File: src/rtl/song_sequencer_if.sv
// song_sequencer_if: button, tempo, song ROM and note player signals of the song sequencer
interface song_sequencer_if #(
  parameter int NOTE_W = 6,
  parameter int DUR_W  = 6,
  parameter int IDX_W  = 5,
  parameter int SONG_W = 2
);
  logic                      play_button;
  logic                      next_button;
  logic                      beat;
  logic [SONG_W+IDX_W-1:0]   rom_addr;
  logic [NOTE_W+DUR_W-1:0]   rom_data;
  logic [NOTE_W-1:0]         note_out;
  logic                      note_load;
  logic                      play;
  logic [SONG_W-1:0]         song;
  logic                      song_done;
  // master drives buttons, tempo and ROM data; the sequencer is the slave
  modport master (
    output play_button, next_button, beat, rom_data,
    input  rom_addr, note_out, note_load, play, song, song_done
  );
  modport slave (
    input  play_button, next_button, beat, rom_data,
    output rom_addr, note_out, note_load, play, song, song_done
  );
endinterface

File: src/rtl/song_sequencer.sv
// song_sequencer: steps through {note, duration} words of a song ROM in time with a beat pulse
module song_sequencer #(
  parameter int NOTE_W = 6,
  parameter int DUR_W  = 6,
  parameter int IDX_W  = 5,
  parameter int SONG_W = 2
) (
  input logic clk,
  input logic reset,
  song_sequencer_if.slave bus
);
  typedef enum logic [2:0] {PAUSED, FETCH, LATCH, HOLD, END} state_t;
  localparam logic [IDX_W-1:0] LAST_IDX = '1;
  state_t             state;
  logic [IDX_W-1:0]   idx;
  logic [DUR_W-1:0]   beats_left;
  logic [NOTE_W-1:0]  note_reg;
  logic [NOTE_W-1:0]  rom_note;
  logic [DUR_W-1:0]   rom_dur;
  assign {rom_note, rom_dur} = bus.rom_data;
  // sequencer FSM; note_out is kept equal to play ? note_reg : 0 by updating it alongside play and note_reg
  always_ff @(posedge clk or posedge reset) begin
    if (reset) begin
      state         <= PAUSED;
      idx           <= '0;
      beats_left    <= '0;
      note_reg      <= '0;
      bus.rom_addr  <= '0;
      bus.note_out  <= '0;
      bus.note_load <= 1'b0;
      bus.play      <= 1'b0;
      bus.song      <= '0;
      bus.song_done <= 1'b0;
    end else begin
      bus.note_load <= 1'b0;
      bus.song_done <= 1'b0;
      if (bus.next_button) begin
        bus.song     <= bus.song + 1'b1;
        idx          <= '0;
        beats_left   <= '0;
        bus.play     <= 1'b0;
        bus.note_out <= '0;
        state        <= PAUSED;
      end else begin
        case (state)
          PAUSED: if (bus.play_button) begin
            bus.play     <= 1'b1;
            bus.note_out <= note_reg;
            if (beats_left != '0) begin
              bus.note_load <= 1'b1;
              state         <= HOLD;
            end else begin
              bus.rom_addr <= {bus.song, idx};
              state        <= FETCH;
            end
          end
          FETCH: if (bus.play_button) begin
            bus.play     <= 1'b0;
            bus.note_out <= '0;
            beats_left   <= '0;
            state        <= PAUSED;
          end else begin
            state <= LATCH;
          end
          LATCH: if (bus.play_button) begin
            bus.play     <= 1'b0;
            bus.note_out <= '0;
            beats_left   <= '0;
            state        <= PAUSED;
          end else if (rom_dur == '0) begin
            state <= END;
          end else begin
            note_reg      <= rom_note;
            bus.note_out  <= rom_note;
            beats_left    <= rom_dur;
            bus.note_load <= 1'b1;
            state         <= HOLD;
          end
          HOLD: if (bus.play_button) begin
            bus.play     <= 1'b0;
            bus.note_out <= '0;
            state        <= PAUSED;
          end else if (bus.beat) begin
            beats_left <= beats_left - 1'b1;
            if (beats_left == DUR_W'(1)) begin
              if (idx == LAST_IDX) begin
                state <= END;
              end else begin
                idx          <= idx + 1'b1;
                bus.rom_addr <= {bus.song, idx + 1'b1};
                state        <= FETCH;
              end
            end
          end
          END: begin
            bus.song_done <= 1'b1;
            idx           <= '0;
            beats_left    <= '0;
            bus.play      <= 1'b0;
            bus.note_out  <= '0;
            state         <= PAUSED;
          end
          default: state <= PAUSED;
        endcase
      end
    end
  end
endmodule

File: src/flat_wrapper.sv
// flat-port wrapper written by rule: the top's interface ports become plain ports
module song_sequencer_flat 
#(
  parameter int NOTE_W = 6,
  parameter int DUR_W  = 6,
  parameter int IDX_W  = 5,
  parameter int SONG_W = 2
)
  (clk, reset, bus_play_button, bus_next_button, bus_beat, bus_rom_data, bus_rom_addr, bus_note_out, bus_note_load, bus_play, bus_song, bus_song_done);
  song_sequencer_if #(.NOTE_W(NOTE_W), .DUR_W(DUR_W), .IDX_W(IDX_W), .SONG_W(SONG_W)) bus_i ();
  input logic clk;
  input logic reset;
  input wire logic [$bits(bus_i.play_button)-1:0] bus_play_button;
  input wire logic [$bits(bus_i.next_button)-1:0] bus_next_button;
  input wire logic [$bits(bus_i.beat)-1:0] bus_beat;
  input wire logic [$bits(bus_i.rom_data)-1:0] bus_rom_data;
  output wire logic [$bits(bus_i.rom_addr)-1:0] bus_rom_addr;
  output wire logic [$bits(bus_i.note_out)-1:0] bus_note_out;
  output wire logic [$bits(bus_i.note_load)-1:0] bus_note_load;
  output wire logic [$bits(bus_i.play)-1:0] bus_play;
  output wire logic [$bits(bus_i.song)-1:0] bus_song;
  output wire logic [$bits(bus_i.song_done)-1:0] bus_song_done;
  assign bus_i.play_button = bus_play_button;
  assign bus_i.next_button = bus_next_button;
  assign bus_i.beat = bus_beat;
  assign bus_i.rom_data = bus_rom_data;
  assign bus_rom_addr = bus_i.rom_addr;
  assign bus_note_out = bus_i.note_out;
  assign bus_note_load = bus_i.note_load;
  assign bus_play = bus_i.play;
  assign bus_song = bus_i.song;
  assign bus_song_done = bus_i.song_done;
  song_sequencer #(.NOTE_W(NOTE_W), .DUR_W(DUR_W), .IDX_W(IDX_W), .SONG_W(SONG_W)) u_core (.clk(clk), .reset(reset), .bus(bus_i));
endmodule
File: config.mk
export PLATFORM = asap7
export DESIGN_NAME = song_sequencer_flat
export DESIGN_NICKNAME = d
export VERILOG_FILES = /design/src/rtl/song_sequencer_if.sv /design/src/rtl/song_sequencer.sv /design/src/flat_wrapper.sv
export SDC_FILE = /design/constraint.sdc
export NUM_CORES = 1
export LEC_CHECK = 0
export BUFFER_PORTS_ARGS = -buffer_cell BUFx4_ASAP7_75t_R
export CAP_MARGIN = 25
export CORE_MARGIN = 1
export CORE_UTILIZATION = 30
export CORNER = TC
export CTS_CLUSTER_DIAMETER = 8
export DETAILED_ROUTE_END_ITERATION = 16
export HOLD_SLACK_MARGIN = 2.0
export SYNTH_ARGS = -nofsm -noshare
export SYNTH_HDL_FRONTEND = slang
export SYNTH_SLANG_ARGS = --single-unit
File: constraint.sdc
# times in ps, capacitances in fF
create_clock -name clk -period 860 [get_ports clk]
set_clock_uncertainty 20 [all_clocks]
set_input_delay 43 -clock clk [delete_from_list [all_inputs] [get_ports clk]]
set_output_delay 43 -clock clk [all_outputs]
set_load 0.5 [all_outputs]
==> impl_metrics.ini <==
[min_path]
hp-start = bus_rom_data[4]
hold_path_class = in2reg
hold_path_depth = 3
whs_endpoint = u_core.beats_left[4]

[clock_tree]
cts_setup_buffers = 0
cts_sinks = 38
clockBufferDepth = 2
htree_num_levels = 2
cts_tree = done
clk_latency_ps = 56
numCtsBuffers = 5
clk_pin_slew_worst_paths_ps = 40
cts_root_buffer = BUFx2

[drt]
routed_wl_um = 654
num_vias = 2489
first_iter_violations = 81
drc = 0
avgViaCountPerCell = 6.13
avgRoutedWirePerCell_um = 1.61
postRouteAntennaNets = 0
first_pass_iters = 4

[critical_path]
r2r-start = u_core.state[1]
cp-start-kind = flip-flop
ff2ff_path_depth = 5
cp_data_arrival_time_ps = 418
reg2reg_to = u_core.beats_left[3]
critPathCaptureType = flip-flop
critical_path_class = reg2reg
rrSetupSlack_ps = 478
crit_fanout = 21
crit_required_ps = 896

[synthesis]
syn_area_per_cell_um2 = 0.136
yosysWarnings = 1
syn_area_um2 = 33.8
ys_seq_area_frac = 0.426
synth.largest_area_cell = DFFASRHQNx1
synthTopCellsByArea = DFFASRHQNx1 43%, OA21x2 6.9%, AO21x1 5.9%
synth_seq_cells = 38
syn_inst = 248
synth.distinct_cells = 34
synth_top_cell_area_share = 0.426

[placement]
place.gp.congestion = 0.545
dpl_worst_slack_ps = 487
io_buffers = 34
dpl.hpwl_um = 474
placed_area_um2 = 39.8

[floorplanning]
fp.dieH_um = 12.6
die_area_um2 = 159
row_count = 39
num_io_pins = 35
die_w_um = 12.6
core_um2 = 111
initial_core_util = 0.304

[sta]
worst_pin_slew_ps = 164
slew_headroom = 0.488
worst_slack_ps = 478
setup_tns_ps = 0
clock.fmax_mhz = 2610
finalCritPeriodShare = 0.445
setup_violations = 0
min_period_ps = 382
slew_violations = 0
rsz0062_at_grt = false
hold_viol_final = 0

[flow_run]
max_cap_violations = 0

[layout]
top_register = u_core.bus.rom_addr
num_antenna_cells = 0
fin_util = 0.372
nets = 344
largest_register_ffs = 7
final.fill_count = 543
design_area_um2 = 41.4
final_cell_mix = 41 x INVx1, 38 x DFFASRHQNx1, 38 x TIEHIx1
layout_commonest_cell = INVx1
area_growth_pct = 22.4
multiInputGateArea_um2 = 16.0
seq_area_um2 = 14.4
drive_gt1_frac = 0.351

[power]
irDropWorstVdd_mv = 1.65
power_density_nw_per_um2 = 4560
total_leakage_power_nw = 29.2
total_power_mw = 0.189

[grt]
grt_max_degree = 39
grt-ovfl-total = 0
grt_usage = 0.0511
grt_pass1_wl_um = 1080
grt_pass1_vias = 2250

[outcome]
outcome = finished clean
[worst max-delay path: stages (launching register included)]
cell and delay (ps):
DFFASRHQNx1 102, NOR2x1 32, AND4x1 86, AO32x1 69, NOR2x1 35, AO22x2 34
[cell type report]
class	count	area share
tie cells	38	0.0401
inverters	42	0.0447
multi-input cells	153	0.387
well taps	78	0.0549
clock buffers	5	0.00880
flip-flops and latches	38	0.348
clock inverters	3	0.00598
repair buffers	49	0.111
[cell usage after synthesis (all sizes together)]
library cell   n
INV           42
DFFASRHQN     38
AO21          27
OA21          23
BUF           14
NAND2         13
AND3          12
AO32          12
OR3           11
AO22           9
NOR2           9
AND2           8
AND4           5
XNOR2          5
OAI21          4
OR2            3
AND5           2
AOI21          2
OA211          2
OR4            2
AOI221         1
NOR3           1
OAI22          1
OR5            1
TIEHI          1
[cell families after synthesis]
kind of cell	count (synthesis)	share of synthesized area
buf+inv	56	0.0991
flops	38	0.426
xor+xnor	5	0.0237
other cells	1	0.00129
simple gates	67	0.192
compound gates	81	0.259
[report_power, final]
| part | internal, mW | switching, mW | total [mW] | leakage, nW |
|---|---|---|---|---|
| clock network | 0.00755 | 0.0192 | 0.0268 | 0.622 |
| logic | 0.0514 | 0.0368 | 0.0882 | 22.4 |
| registers | 0.0627 | 0.0112 | 0.0738 | 6.10 |
[routing by layer]
| layer | vias up | global-route usage | routed length (um) |
|---|---|---|---|
| M6 | 0 | 0 | 0 |
| M3 | 113 | 0.0989 | 320 |
| M4 | 29 | 0.0141 | 43 |
| M1 | 972 | - | - |
| M5 | 0 | 0.0206 | 24 |
| M7 | - | 0 | 0 |
| M2 | 1375 | 0.117 | 265 |
[worst max path at each step]
stage / startpoint / end / slack (ps) / depth (start not counted)
after floorplan: u_core.idx[1] / u_core.bus.rom_addr[2] / 576 / 6
after global placement: u_core.state[1] / u_core.beats_left[5] / 490 / 5
after detailed placement: u_core.state[1] / u_core.beats_left[5] / 487 / 5
after CTS: u_core.state[1] / u_core.beats_left[2] / 480 / 5
after global routing: u_core.state[1] / u_core.beats_left[3] / 468 / 5
final: u_core.state[1] / u_core.beats_left[3] / 478 / 5
[what timing repair did]
action                     CTS  global route
setup endpoints to repair    0             0
resized for setup            0             0
hold endpoints to repair     7             7
hold buffers                 7             7
[metrics by stage]
stage,std cells,hold WS (ps)
after floorplan,285,33.7
after global placement,384,49.6
after detailed placement,384,48.9
after CTS,399,3.52
after global routing,406,2.32
final,406,6.24
Power figures use the tool's default switching activity.
